`src/rtl/imem_loader_if.sv`:
```
// Byte-stream input and imem write-port bundle for the program loader.
// The host drives the stream; the loader drives imem and the CPU reset.
interface imem_loader_if #(
  parameter int ADDR_W = 12
);
  logic              in_valid;
  logic [7:0]        in_data;
  logic              in_ready;
  logic              imem_we;
  logic [ADDR_W-1:0] imem_waddr;
  logic [15:0]       imem_wdata;
  logic              cpu_rst;
  logic              load_done;
  logic              load_err;

  modport master (
    output in_valid, in_data,
    input  in_ready, imem_we, imem_waddr, imem_wdata,
    input  cpu_rst, load_done, load_err
  );

  modport slave (
    input  in_valid, in_data,
    output in_ready, imem_we, imem_waddr, imem_wdata,
    output cpu_rst, load_done, load_err
  );
endinterface

```
`src/rtl/imem_loader.sv`:
```
// Framed program loader: SYNC, count, words, XOR checksum.
// Holds the CPU in reset until a frame loads with a matching checksum.
module imem_loader #(
  parameter int          ADDR_W = 12,
  parameter logic [7:0]  SYNC   = 8'hA5
) (
  input logic         clk,
  input logic         rst,
  imem_loader_if.slave bus
);
  localparam logic [2:0] IDLE    = 3'd0;
  localparam logic [2:0] CNT_HI  = 3'd1;
  localparam logic [2:0] CNT_LO  = 3'd2;
  localparam logic [2:0] DATA_HI = 3'd3;
  localparam logic [2:0] DATA_LO = 3'd4;
  localparam logic [2:0] CHECK   = 3'd5;
  localparam logic [2:0] DONE    = 3'd6;
  localparam logic [2:0] ERR     = 3'd7;

  localparam logic [16:0] CAP = 17'd1 << ADDR_W;

  logic [2:0]      state;
  logic [7:0]      cnt_hi;
  logic [7:0]      hi;
  logic [7:0]      xsum;
  logic [15:0]     cnt;
  logic [ADDR_W:0] idx;

  logic        fire;
  logic [15:0] n;
  logic        n_bad;
  logic        last;

  assign fire  = bus.in_valid & bus.in_ready;
  assign n     = {cnt_hi, bus.in_data};
  assign n_bad = (n == 16'd0) || ({1'b0, n} > CAP);
  // idx is one bit wider than the address so N = 2**ADDR_W cannot wrap
  assign last  = (17'(idx) + 17'd1) == {1'b0, cnt};

  always_ff @(posedge clk) begin
    if (rst) begin
      state          <= IDLE;
      bus.in_ready   <= 1'b0;
      bus.imem_we    <= 1'b0;
      bus.imem_waddr <= '0;
      bus.imem_wdata <= '0;
      bus.cpu_rst    <= 1'b1;
      bus.load_done  <= 1'b0;
      bus.load_err   <= 1'b0;
      cnt_hi         <= '0;
      hi             <= '0;
      xsum           <= '0;
      cnt            <= '0;
      idx            <= '0;
    end else begin
      bus.in_ready <= 1'b1;
      bus.imem_we  <= 1'b0;
      if (fire) begin
        unique case (state)
          IDLE, DONE, ERR: begin
            if (bus.in_data == SYNC) begin
              state         <= CNT_HI;
              bus.cpu_rst   <= 1'b1;
              bus.load_done <= 1'b0;
              bus.load_err  <= 1'b0;
            end
          end
          CNT_HI: begin
            cnt_hi <= bus.in_data;
            state  <= CNT_LO;
          end
          CNT_LO: begin
            if (n_bad) begin
              state         <= ERR;
              bus.load_err  <= 1'b1;
              bus.load_done <= 1'b0;
              bus.cpu_rst   <= 1'b1;
            end else begin
              cnt   <= n;
              idx   <= '0;
              xsum  <= '0;
              state <= DATA_HI;
            end
          end
          DATA_HI: begin
            hi    <= bus.in_data;
            xsum  <= xsum ^ bus.in_data;
            state <= DATA_LO;
          end
          DATA_LO: begin
            bus.imem_we    <= 1'b1;
            bus.imem_waddr <= idx[ADDR_W-1:0];
            bus.imem_wdata <= {hi, bus.in_data};
            xsum           <= xsum ^ bus.in_data;
            idx            <= idx + 1'b1;
            state          <= last ? CHECK : DATA_HI;
          end
          CHECK: begin
            if (bus.in_data == xsum) begin
              state         <= DONE;
              bus.load_done <= 1'b1;
              bus.load_err  <= 1'b0;
              bus.cpu_rst   <= 1'b0;
            end else begin
              state         <= ERR;
              bus.load_done <= 1'b0;
              bus.load_err  <= 1'b1;
              bus.cpu_rst   <= 1'b1;
            end
          end
        endcase
      end
    end
  end
endmodule
```
`src/flat_wrapper.sv`:
```
// flat-port wrapper written by rule: the top's interface ports become plain ports
module imem_loader_flat 
#(
  parameter int          ADDR_W = 12,
  parameter logic [7:0]  SYNC   = 8'hA5
)
  (clk, rst, bus_in_valid, bus_in_data, bus_in_ready, bus_imem_we, bus_imem_waddr, bus_imem_wdata, bus_cpu_rst, bus_load_done, bus_load_err);
  imem_loader_if #(.ADDR_W(ADDR_W)) bus_i ();
  input logic clk;
  input logic rst;
  input wire logic [$bits(bus_i.in_valid)-1:0] bus_in_valid;
  input wire logic [$bits(bus_i.in_data)-1:0] bus_in_data;
  output wire logic [$bits(bus_i.in_ready)-1:0] bus_in_ready;
  output wire logic [$bits(bus_i.imem_we)-1:0] bus_imem_we;
  output wire logic [$bits(bus_i.imem_waddr)-1:0] bus_imem_waddr;
  output wire logic [$bits(bus_i.imem_wdata)-1:0] bus_imem_wdata;
  output wire logic [$bits(bus_i.cpu_rst)-1:0] bus_cpu_rst;
  output wire logic [$bits(bus_i.load_done)-1:0] bus_load_done;
  output wire logic [$bits(bus_i.load_err)-1:0] bus_load_err;
  assign bus_i.in_valid = bus_in_valid;
  assign bus_i.in_data = bus_in_data;
  assign bus_in_ready = bus_i.in_ready;
  assign bus_imem_we = bus_i.imem_we;
  assign bus_imem_waddr = bus_i.imem_waddr;
  assign bus_imem_wdata = bus_i.imem_wdata;
  assign bus_cpu_rst = bus_i.cpu_rst;
  assign bus_load_done = bus_i.load_done;
  assign bus_load_err = bus_i.load_err;
  imem_loader #(.ADDR_W(ADDR_W), .SYNC(SYNC)) u_core (.clk(clk), .rst(rst), .bus(bus_i));
endmodule
```
`config.mk`:
```
export PLATFORM = ihp-sg13g2
export DESIGN_NAME = imem_loader_flat
export DESIGN_NICKNAME = d
export VERILOG_FILES = /design/src/rtl/imem_loader_if.sv /design/src/rtl/imem_loader.sv /design/src/flat_wrapper.sv
export SDC_FILE = /design/constraint.sdc
export NUM_CORES = 1
export LEC_CHECK = 0
export BUFFER_PORTS_ARGS = -buffer_cell sg13g2_buf_2
export CAP_MARGIN = 20
export CELL_PAD_IN_SITES_DETAIL_PLACEMENT = 1
export CELL_PAD_IN_SITES_GLOBAL_PLACEMENT = 2
export CORE_AREA = 25 25 215 218
export CTS_CLUSTER_DIAMETER = 30
export DETAILED_ROUTE_END_ITERATION = 6
export DIE_AREA = 0 0 240 243
export GPL_ROUTABILITY_DRIVEN = 0
export PLACE_DENSITY = 0.52
export SLEW_MARGIN = 15
export SYNTH_ARGS = -nofsm -noshare
export SYNTH_HDL_FRONTEND = slang
export SYNTH_SLANG_ARGS = --single-unit
```
`constraint.sdc`:
```
create_clock -name clk -period 3.3 [get_ports clk]
set_input_delay 0.66 -clock clk [delete_from_list [all_inputs] [get_ports clk]]
set_output_delay 0.66 -clock clk [all_outputs]
set_load 0.005 [all_outputs]
```
**After elaboration in Yosys (flattened, before gate mapping)**

Cells that the tools add are included.

- Add/sub/neg operators: 2
- Order comparisons: 1
- Equality and inequality tests: 13
- Mux-type cells: 20
- Bitwise gates (word level): 4
- Reductions and logical operators: 17

Operator list:

| cell | count |
|---|---|
| $pmux W13 S2 | 1 |
| $pmux W3 S6 | 1 |
| $eq A17 B16 Y1 | 1 |
| $gt A16 B13 Y1 const B | 1 |
| $logic_not A16 Y1 | 1 |
| $pmux W8 S2 | 1 |
| $add A13 B1 Y14 const B | 1 |
| $add A13 B1 Y13 const B | 1 |
| $mux W13 | 1 |
| $eq A3 B3 Y1 const B | 4 |
| $mux W1 | 9 |
| $mux W3 | 3 |
| $pmux W1 S3 | 3 |
| $reduce_and A3 Y1 | 3 |
| $eq A8 B8 Y1 | 1 |
| $eq A8 B8 Y1 const B | 1 |
| $mux W8 | 1 |
| $reduce_and A2 Y1 | 4 |
| $xor A8 B8 Y8 | 1 |
| $eq A3 B2 Y1 const B | 2 |
| $ne A2 B1 Y1 const B | 2 |
| $reduce_and A4 Y1 | 1 |
| $reduce_bool A2 Y1 | 2 |
| $reduce_or A2 Y1 | 2 |
| 8 further kinds | 9 |

- Register bits after elaboration: 89

**Logic depth before layout (Yosys ltp)**

Gate-level depths: netlist of the first run.

- Depth in word-level cells: 4
- Depth in mapped cells: 9
- Depth with buffers taken out: 6

**Least setup slack after synthesis of the first run**

OpenSTA, ideal clock, no wires.

- Path kind: in2reg
- From: in bus_in_data[6]
- To: reg u_core.bus.cpu_rst (netlist name)
- Setup time: 0.119 ns
- Arrival: 1.592 ns
- Path slack: 1.590 ns
- Stages: 7
- Cell sequence: buf_8 nor4_2 nand3_1 xnor2_1 o21ai_1 or4_1 a21o_1

- Cells in the longest elaborated chain, start to end: 4
- Elaborated cells on any way between the ends: 10

Ends and longest elaborated chain:

| what | line | source |
|---|---|---|
| start, declared | flat_wrapper.sv:12 | `input wire logic [$bits(bus_i.in_data)-1:0] bus_in_data;` |
| $gt A16 B13 Y1 or $logic_not A16 Y1 (tied branches) | imem_loader.sv:36 | `assign n_bad = (n == 16'd0) \|\| ({1'b0, n} > CAP);` |
| $logic_or A1 B1 Y1 | imem_loader.sv:36 |  |
| $ne A2 B1 Y1 (no line) | -- |  |
| $reduce_and A4 Y1 (no line) | -- |  |

Parallel ways exist; a longest one is shown, timed or not.
A chain may end at the register's enable or synchronous reset.

**Worst setup path after layout of the first run**

- From: in bus_in_valid
- To: reg u_core.idx[6]

- Cells in the longest elaborated chain, start to end: 2

Ends and longest elaborated chain:

| what | line | source |
|---|---|---|
| start, declared | flat_wrapper.sv:11 | `input wire logic [$bits(bus_i.in_valid)-1:0] bus_in_valid;` |
| $and A1 B1 Y1 | imem_loader.sv:34 | `assign fire = bus.in_valid & bus.in_ready;` |
| $reduce_and A3 Y1 (no line) | -- |  |
| end signal, assigned | imem_loader.sv:95 | `idx <= idx + 1'b1;` |
| end, declared | imem_loader.sv:27 | `logic [ADDR_W:0] idx;` |

No other way between the ends.

==> results of run 1 <==
## worst reg2reg max path, stage delays in order (launching register included)
cell and delay [ps]:
dfrbpq_1 190, nand2_1 210, nor3_1 610, buf_2 290, buf_2 150, a21oi_1 90, a21oi_1 90
## synth_stat cells, types with 5 or more instances
master    instances  area [um2]
a21oi_1          98       889.1
and2_1            9       81.65
and3_1            5       63.50
buf_1            23       166.9
buf_2            11       99.79
buf_4            10       145.2
buf_8             9       212.3
dfrbpq_1         89        4360
inv_1             9       48.99
mux2_1            5       90.72
nand2_1         121       878.2
nand2b_1         16       145.2
nand3_1          13       117.9
nor2_1           12       87.09
nor2b_1          15       136.1
nor3_1           19       172.4
nor4_1            7       76.20
o21ai_1          30       272.2
or4_1             5       72.58
xnor2_1           8       116.1
xor2_1           13       188.7
## worst min path at each step
stage                     slack (ps)             end      startpoint
after detailed placement         270  u_core.cnt[15]  u_core.cnt[15]
after CTS                        280  u_core.cnt[15]  u_core.cnt[15]
after floorplan                  250  u_core.cnt[15]  u_core.cnt[15]
after global placement           260  u_core.cnt[15]  u_core.cnt[15]
final                            270  u_core.cnt[15]  u_core.cnt[15]
after global routing             280  u_core.cnt[15]  u_core.cnt[15]
## state kept, by name, summed over array words and instances (netlist names)
register,cells
u_core.cnt,16
u_core.bus.load_done,1
u_core.bus.imem_wdata,16
u_core.bus.load_err,1
u_core.bus.in_ready,1
u_core.cnt_hi,8
u_core.idx,13
u_core.bus.imem_waddr,12
u_core.hi,8
u_core.bus.cpu_rst,1
u_core.xsum,8
u_core.state,3
u_core.bus.imem_we,1
## cell families after synthesis
logic type,after synthesis
AO/OA/AOI/OAI,136
other,1
XOR/XNOR,21
multiplexers,5
buffers and inverters,64
AND/OR/NAND/NOR,244
flip-flops,89
## power breakdown
| group | internal [mW] | switching (mW) |
|---|---|---|
| Combinational | 0.0111 | 0.0382 |
| Sequential | 1.46 | 0.000285 |
| Clock | 0.732 | 0.355 |
## cell type report
cell class | instances | area (um2) | area share (%)
inverters | 9 | 48.99 | 0.4726
flip-flops and latches | 89 | 4360 | 42.06
multi-input cells | 406 | 3796 | 36.62
tie cells | 89 | 645.9 | 6.231
clock buffers | 17 | 749.3 | 7.229
repair buffers | 89 | 727.6 | 7.019
clock inverters | 7 | 38.10 | 0.3676
## layer usage
metal | up-vias | global-route usage, %
Metal4 | 0 | 0
Metal3 | 12 | 7.558
Metal5 | - | 0
Metal1 | 2147 | -
Metal2 | 1857 | 12.34
## metrics by stage
step                util [%]  cells  worst slack (ps)
CTS                    29.00    706              1261
global route           29.00    706              1131
global placement       26.80    682             919.4
detailed placement     26.80    682             925.2
floorplan                  -    648              1590
finish                 29.00    706              1337
==> impl_metrics.py, run 1 <==
metrics = {
    "outcome": {
        "status": "complete, but fails checks",
        "violations": "max-fanout violations",
    },
    "die": {
        "row_count": 50,
        "initial_core_util_pct": 24.97,
        "die_h_um": 243,
        "die_w_um": 240,
        "nWellTaps": 0,
        "core_um2": 35740,
        "die-area_um2": 58320,
        "pin_count": 44,
    },
    "layout": {
        "fill_cells": 2643,
        "final_cell_mix": "121 x nand2_1, 98 x a21oi_1, 89 x dfrbpq_1, 89 x tiehi, 45 x buf_2",
        "n_antenna_cell": 0,
        "nets": 712,
        "layout.cells.most_common": "nand2_1",
        "drive_gt1_share_pct": 10.06,
        "syn2layout_area_growth_pct": 16.12,
        "design_area_um2": 10370,
    },
    "clocking": {
        "cts_made_buffers": 17,
        "clk_pin_slew_ps": 30,
        "cts_max_path_buffers": 2,
        "ctsHoldBuffers": 0,
        "postCtsSetupBuffers": 0,
        "worstSkewPairLatency_ps": 300,
        "cts_root_buffer": "buf_8",
        "cts_tree": "built",
        "h-tree-depth": 4,
        "cts_resized": 0,
        "clock_sinks": 89,
    },
    "grt": {
        "first_global_vias": 4451,
        "grt_max_degree": 17,
        "grt_first_pass_wirelength_um": 31410,
        "overflow": 0,
        "grt_antenna_before_repair": 0,
        "gr-usage-all-layers_pct": 4.840,
    },
    "routing": {
        "drc": 0,
        "routed_wl_um": 20460,
        "wl_metal4_um": 102,
        "drt-initial-drc-count": 142,
        "top_layer_used": "Metal4",
        "wl_metal2_um": 11650,
        "viasPerCell": 5.688,
        "firstDrtPassIters": 4,
        "vias": 4016,
        "metal3WireLength_um": 8710,
        "wl_per_cell_um": 28.98,
        "final_antenna_net_count": 0,
    },
    "synth": {
        "synthSimpleGateAreaFrac_pct": 23.86,
        "syn_area_per_cell_um2": 15.94,
        "synth-compound-area-share_pct": 14.23,
        "muxShareOfSynthArea_pct": 1.016,
        "ys_seq_elements": 89,
        "yosysSeqAreaShare_pct": 48.84,
        "synth_xor_area_share_pct": 3.415,
        "synth_comb_area_leader": "simple AND/OR/NAND/NOR gates",
        "ys_types": 35,
        "syn_inst": 560,
        "synth_flop_cell": "dfrbpq_1",
        "ys_warn_count": 1,
        "synthesis.area_um2": 8927,
    },
    "timing": {
        "worst_slew_pin_slew_ps": 682.6,
        "min_period_over_period_pct": 59.50,
        "timing.setup.tns_ps": 0,
        "fin_skew_ps": 3.576,
        "fanout_violations": 1,
        "fin_crit_ps": 1963,
        "hold_ws_ps": 273.9,
        "setup_viol_count_final": 0,
        "max_slew_margin_pct": 72.78,
        "rsz0062_at_grt": "no",
        "slew_viol_final": 0,
        "hold_violations": 0,
        "fmax_mhz": 509.3,
    },
    "critical_path": {
        "crit_fanout": 8,
        "worstPathRequired_ps": 3480,
        "r2r_end": "u_core.idx[6]",
        "path_class": "in2reg",
        "reg2reg_slack_ps": 1540,
        "crit_family": "simple AND/OR/NAND/NOR gates",
        "r2r_cells": 6,
        "worstPathArrival_ps": 2140,
        "crit_cells": 7,
        "critPathSlowestCell": "nor3_1",
        "max_stage_delay_ps": 610,
        "cp-start-kind": "input port",
        "path_cells": "buf_2 > nand2_1 > nor3_1 > buf_2 > buf_2 > a21oi_1 > a21oi_1",
        "setup.worst_path.start": "bus_in_valid",
        "path_buf_inv": 3,
        "cpMostUsedCell": "buf_2",
        "rr_startpoint": "u_core.bus.in_ready",
        "cp-end-kind": "register",
        "cp-endpoint": "u_core.idx[6]",
    },
    "power": {
        "ir_drop_mv": 2.727,
        "p_leak_nw": 1563,
        "power_mw": 2.597,
        "power_density_nw_per_um2": 250.5,
    },
    "placed_design": {
        "dp_hpwl_um": 15890,
        "placed_area_um2": 9578,
        "io_buffers": 43,
    },
    "min_path": {
        "worstHoldPathCells": 1,
        "hp-class": "reg2reg",
    },
    "flow_run": {
        "cap_violations": 0,
    },
}
No activity file was read; power rests on OpenSTA's default activity.
==> run 2: changes to the inputs <==
--- a/config.mk
+++ b/config.mk
@@ -5,16 +5,17 @@
 export SDC_FILE = /design/constraint.sdc
 export NUM_CORES = 1
 export LEC_CHECK = 0
+export ABC_AREA = 1
 export BUFFER_PORTS_ARGS = -buffer_cell sg13g2_buf_2
 export CAP_MARGIN = 20
 export CELL_PAD_IN_SITES_DETAIL_PLACEMENT = 1
 export CELL_PAD_IN_SITES_GLOBAL_PLACEMENT = 2
-export CORE_AREA = 25 25 215 218
+export CORE_AREA = 25 25 202 205
 export CTS_CLUSTER_DIAMETER = 30
 export DETAILED_ROUTE_END_ITERATION = 6
-export DIE_AREA = 0 0 240 243
+export DIE_AREA = 0 0 227 230
 export GPL_ROUTABILITY_DRIVEN = 0
-export PLACE_DENSITY = 0.52
+export PLACE_DENSITY = 0.54
 export SLEW_MARGIN = 15
 export SYNTH_ARGS = -nofsm -noshare
 export SYNTH_HDL_FRONTEND = slang
==> constraint.sdc (replaced) <==
create_clock -name clk -period 1.8 [get_ports clk]
set_input_delay 0.36 -clock clk [delete_from_list [all_inputs] [get_ports clk]]
set_output_delay 0.36 -clock clk [all_outputs]
set_load 0.005 [all_outputs]
==> run 2 against run 1 <==
Net effect: the flow still finishes with violations (max-fanout violations); cell area shrank 3.8%; total power grew 84%; clock-buffer cell count is the same; clock skew shrank 0.90 ps; clock power grew 83%; sequential cell count is the same.
==> impl_metrics.py, run 2 <==
metrics = {
    "outcome": {
        "status": "complete, but fails checks",
        "violations": "max-fanout violations",
    },
    "timing": {
        "fmax_mhz": 597.9,
        "min_period_over_period_pct": 92.91,
        "fin_skew_ps": 2.680,
        "timing.setup.tns_ps": 0,
        "worst_slew_pin_slew_ps": 374.4,
        "max_slew_margin_pct": 85.07,
        "hold_ws_ps": 264.6,
        "hold_violations": 0,
        "fin_crit_ps": 1672,
        "slew_viol_final": 0,
        "fanout_violations": 1,
        "rsz0062_at_grt": "yes",
        "setup_viol_count_final": 0,
    },
    "power": {
        "power_mw": 4.783,
        "power_density_nw_per_um2": 479.6,
        "p_leak_nw": 1319,
        "ir_drop_mv": 4.919,
    },
    "synth": {
        "ys_types": 26,
        "synthTopCellsByArea": "dfrbpq_1 57%, a21oi_1 8.7%, o21ai_1 7.0%",
        "synthesis.area_um2": 7695,
        "synth_top_area_cell": "dfrbpq_1",
        "ys_warn_count": 1,
        "ys_seq_elements": 89,
        "yosysSeqAreaShare_pct": 56.66,
        "synth_flop_cell": "dfrbpq_1",
        "yosys-top-cells-count": "89 x dfrbpq_1, 74 x a21oi_1, 70 x inv_1",
        "syn_area_per_cell_um2": 16.06,
        "yosysMostFrequentCell": "dfrbpq_1",
        "yosysTopAreaCellShare_pct": 56.66,
        "syn_inst": 479,
    },
    "critical_path": {
        "path_class": "reg2reg",
        "critPathSlowestCell": "dfrbpq_2",
        "crit_fanout": 4,
        "max_stage_delay_ps": 200,
        "rr_startpoint": "u_core.idx[0]",
        "worstPathArrival_ps": 1850,
        "cp-start-kind": "register",
        "reg2reg_slack_ps": 130,
        "worstPathRequired_ps": 1980,
        "r2r_end": "u_core.state[2]",
        "cp-end-kind": "register",
        "path_cells": "nand2_2 > nor3_2 > nand4_1 > buf_4 > nor3_2 > nand3_1 > nand2_1 > nand2_1 > nand2_1 > nand3_1 > nor3_2 > nand3_1 > a21oi_1",
        "r2r_cells": 13,
    },
    "die": {
        "initial_core_util_pct": 24.59,
        "pin_count": 44,
        "die_w_um": 227,
        "die-area_um2": 52210,
        "die_h_um": 230,
        "row_count": 47,
        "core_um2": 31300,
        "nWellTaps": 0,
    },
    "grt": {
        "gr-usage-all-layers_pct": 4.647,
        "top_usage_layer": "Metal2",
        "grt_max_degree": 17,
        "grt_antenna_before_repair": 0,
        "use_metal2_pct": 11.72,
        "grt_util_metal4_pct": 0,
        "grt_first_pass_wirelength_um": 26760,
        "use_metal3_pct": 7.360,
        "overflow": 0,
        "first_global_vias": 3981,
    },
    "clocking": {
        "clk_pin_slew_ps": 30,
        "cts_tree": "built",
        "cts_max_path_buffers": 2,
        "h-tree-depth": 4,
        "cts_made_buffers": 17,
        "ctsHoldBuffers": 0,
        "worstSkewPairLatency_ps": 300,
        "cts_root_buffer": "buf_8",
        "clock_sinks": 89,
    },
    "layout": {
        "drive_gt1_share_pct": 12.97,
        "nets": 692,
        "final_cell_mix": "89 x tiehi, 87 x dfrbpq_1, 77 x inv_1",
        "design_area_um2": 9974,
        "fill_cells": 2288,
        "syn2layout_area_growth_pct": 29.62,
        "n_antenna_cell": 0,
        "top_regs": "u_core.bus.imem_wdata x16, u_core.cnt x16, u_core.idx x13",
        "layout.cells.most_common": "tiehi",
        "final_cells": 686,
    },
    "routing": {
        "routed_wl_um": 17300,
        "final_antenna_net_count": 0,
        "drc": 0,
        "viasPerCell": 5.153,
        "firstDrtPassIters": 4,
        "wl_per_cell_um": 25.22,
        "drt-initial-drc-count": 76,
        "vias": 3535,
    },
    "min_path": {
        "holdCritStartpoint": "rst",
        "worstHoldPathCells": 2,
        "holdPathEnd": "u_core.xsum[5]",
        "hp-class": "in2reg",
    },
    "flow_run": {
        "cap_violations": 0,
    },
    "placed_design": {
        "io_buffers": 43,
        "dp_cells": 658,
        "placed_area_um2": 9117,
        "dp_hpwl_um": 13510,
    },
}
run 2: routing by layer:
layer | routed length (um) | part of all wire [%]
Metal5 | 0 | 0
Metal2 | 9604 | 56
Metal4 | 51 | 0.29
Metal3 | 7644 | 44
run 2: where the power goes:
part	internal [mW]	total [mW]	switching, mW
sequential	2.68	2.68	0.00213
combinational	0.0276	0.108	0.0804
clock	1.34	1.99	0.649
total	4.05	4.78	0.731
run 2: cell type report:
class	count	area, um2	area share, %
Tie cell	89	645.9	6.476
Clock buffer	17	749.3	7.513
Clock inverter	7	38.10	0.3820
Timing Repair Buffer	118	1007	10.10
Multi-Input combinational cell	295	2781	27.89
Inverter	71	388.3	3.893
Sequential cell	89	4364	43.75
run 2: metrics by stage:
stage	setup slack [ps]	util (%)
global placement	95.38	29.13
detailed placement	50.15	29.13
floorplan	246.3	-
CTS	94.04	31.65
finish	127.6	31.87
global route	-31.40	31.87
run 2: kinds of logic (layout without fill, tap and decap cells):
logic type / count (synthesis) / in the layout / share of synthesized area, %
compound gates: 146 / 146 / 17.59
other cells: 1 / 89 / 0.09432
simple gates: 124 / 124 / 13.46
xor+xnor: 25 / 25 / 4.716
flops: 89 / 89 / 56.66
buf+inv: 94 / 213 / 7.475
run 2: timing repair:
action,CTS,global route
gates resized for setup,0,11
setup buffers,0,4
endpoints found under the setup margin,0,2
run 2: how the worst max path moves through the flow:
stage | cells past startpoint | end | from | slack, ps
after detailed placement | 14 | u_core.xsum[0] | bus_in_data[0] | 50
final | 13 | u_core.state[2] | u_core.idx[0] | 130
after global placement | 14 | u_core.idx[3] | bus_in_data[0] | 100
after floorplan | 13 | u_core.xsum[0] | bus_in_data[2] | 250
after global routing | 13 | u_core.state[2] | u_core.idx[0] | -30
after CTS | 13 | u_core.state[2] | u_core.idx[0] | 90
run 2: worst max-delay path: cells and delay by family, from the launching register on:
family / cells / cell delay (ps)
compound gates: 1 / 70
buf+inv: 1 / 110
flops: 1 / 200
simple gates: 11 / 1150
==> run 3: changes to the inputs <==
--- a/config.mk
+++ b/config.mk
@@ -6,14 +6,14 @@
 export NUM_CORES = 1
 export LEC_CHECK = 0
 export ABC_AREA = 1
-export BUFFER_PORTS_ARGS = -buffer_cell sg13g2_buf_2
+export BUFFER_PORTS_ARGS = -buffer_cell sg13g2_buf_1
 export CAP_MARGIN = 20
 export CELL_PAD_IN_SITES_DETAIL_PLACEMENT = 1
 export CELL_PAD_IN_SITES_GLOBAL_PLACEMENT = 2
-export CORE_AREA = 25 25 202 205
+export CORE_AREA = 25 25 211 196
 export CTS_CLUSTER_DIAMETER = 30
 export DETAILED_ROUTE_END_ITERATION = 6
-export DIE_AREA = 0 0 227 230
+export DIE_AREA = 0 0 236 221
 export GPL_ROUTABILITY_DRIVEN = 0
 export PLACE_DENSITY = 0.54
 export SLEW_MARGIN = 15
==> run 3 against run 2 <==
Net effect: the run still ends with max-fanout violations unresolved; global-route usage decreased by 0.12 points; utilization up 0.17 points; total power rose by 0.10%; highest routed layer unchanged; sequential power hardly changed.
==> impl_metrics.py, run 3 (synthesis gave the netlist of run 2 again) <==
metrics = {
    "routing": {
        "viasPerCell": 5.198,
        "metal3WireLength_um": 7581,
        "drt-initial-drc-count": 135,
        "wl_per_cell_um": 24.37,
        "wl_metal2_um": 9013,
        "final_antenna_net_count": 0,
        "routed_wl_um": 16640,
        "firstDrtPassIters": 4,
        "drc": 0,
        "vias": 3550,
        "wl_metal4_um": 47,
    },
    "critical_path": {
        "reg2reg_slack_ps": 180,
        "path_class": "reg2reg",
        "crit_fanout": 4,
        "cp-start-kind": "register",
        "worstPathArrival_ps": 1810,
        "worstPathRequired_ps": 1980,
        "cp-end-kind": "register",
        "r2r_end": "u_core.state[1]",
        "rr_startpoint": "u_core.idx[3]",
        "r2r_cells": 13,
    },
    "layout": {
        "syn2layout_area_growth_pct": 28.32,
        "n_antenna_cell": 0,
        "layout.cells.most_common": "buf_1",
        "final_util_pct": 32.04,
        "final_cell_mix": "98 x buf_1, 89 x dfrbpq_1, 89 x tiehi",
        "top_regs": "u_core.bus.imem_wdata x16, u_core.cnt x16, u_core.idx x13",
        "multi_input_area_um2": 2760,
        "final-seq-area_um2": 4360,
        "nets": 689,
        "fill_cells": 2272,
        "drive_gt1_share_pct": 6.003,
    },
    "min_path": {
        "hp-class": "reg2reg",
        "holdPathEnd": "u_core.cnt[15]",
        "worstHoldPathCells": 1,
        "holdCritStartpoint": "u_core.cnt[15]",
    },
    "clocking": {
        "cts_made_buffers": 17,
        "clock_sinks": 89,
        "clk_pin_slew_ps": 30,
        "cts_tree": "built",
        "h-tree-depth": 4,
        "worstSkewPairLatency_ps": 300,
        "cts_max_path_buffers": 2,
        "cts_root_buffer": "buf_8",
    },
    "timing": {
        "fmax_mhz": 615.9,
        "fin_crit_ps": 1624,
        "max_slew_margin_pct": 90.46,
        "rsz0062_at_grt": "no",
        "setup_viol_count_final": 0,
        "slew_viol_final": 0,
        "timing.setup.tns_ps": 0,
        "fanout_violations": 1,
        "min_period_over_period_pct": 90.20,
        "hold_violations": 0,
        "finalWorstSetupSlack_ps": 176.3,
        "fin_skew_ps": 5.868,
        "worst_slew_pin_slew_ps": 239.3,
    },
    "die": {
        "core_um2": 30820,
        "die_h_um": 221,
        "die_w_um": 236,
        "die-area_um2": 52160,
        "row_count": 44,
        "initial_core_util_pct": 24.97,
        "pin_count": 44,
        "nWellTaps": 0,
    },
    "outcome": {
        "violations": "max-fanout violations",
        "status": "complete, but fails checks",
    },
    "grt": {
        "grt_antenna_before_repair": 0,
        "grt_max_degree": 17,
        "overflow": 0,
        "first_global_vias": 3930,
        "gr-usage-all-layers_pct": 4.532,
        "grt_first_pass_wirelength_um": 26400,
    },
    "power": {
        "power_density_nw_per_um2": 484.9,
        "p_leak_nw": 1287,
        "ir_drop_mv": 5.174,
    },
    "flow_run": {
        "cap_violations": 0,
    },
    "placed_design": {
        "dp_hpwl_um": 13450,
        "pre_cts_ws_ps": 25.81,
        "io_buffers": 43,
    },
}
-- run 3: layout make-up --
| class | instances | area share, % |
|---|---|---|
| Clock buffer | 17 | 7.589 |
| Clock inverter | 7 | 0.3859 |
| Inverter | 71 | 3.932 |
| Multi-Input combinational cell | 295 | 27.95 |
| Sequential cell | 89 | 44.16 |
| Tie cell | 89 | 6.542 |
| Timing Repair Buffer | 115 | 9.445 |
-- run 3: per-stage QoR --
stage                     cells  total power [mW]  instance area, um2  hold slack (ps)
after floorplan             567             2.765                8334            264.3
after global placement      657             2.815                9050            276.4
after detailed placement    657             2.815                9050            278.4
after CTS                   681             4.841                9838            286.2
after global routing        683             4.936                9874            297.6
final                       683             4.788                9874            279.9
-- run 3: worst max path at each step --
stage                        start               to  slack (ps)  depth (start not counted)
floorplan           bus_in_data[2]   u_core.xsum[0]         250                         13
global placement    bus_in_data[4]    u_core.cnt[1]          20                         12
detailed placement  bus_in_data[4]   u_core.cnt[10]          30                         12
CTS                  u_core.idx[1]  u_core.state[2]          90                         14
global route         u_core.idx[3]  u_core.state[1]           7                         13
finish               u_core.idx[3]  u_core.state[1]         180                         13
-- run 3: power breakdown --
| part | total (mW) | internal (mW) | switching, mW |
|---|---|---|---|
| clock | 2.00 | 1.34 | 0.655 |
| combinational | 0.107 | 0.0273 | 0.0792 |
| sequential | 2.68 | 2.68 | 0.00215 |
| total | 4.79 | 4.05 | 0.736 |
-- run 3: worst max-delay path: stages, from the launching register on --
cell	delay (ps)
dfrbpq_1	200
inv_1	60
nor3_2	130
nand4_1	120
buf_4	120
nor3_2	130
nand3_1	170
nand2_1	60
nand2_1	90
xnor2_1	150
nor2_1	80
nand3b_1	100
nand2_1	50
a21oi_1	50
-- run 3: timing repair --
item	4_1_cts	5_1_grt
setup endpoints to repair	0	2
resized for setup	0	3
hold buffers	0	0
setup buffers	0	2
-- run 3: layer usage --
metal	part of all wire, %	vias to the layer above	track usage (%)
Metal5	0	-	0
Metal4	0.28	0	0
Metal3	46	11	7.665
Metal2	54	1562	10.76
Metal1	-	1977	-
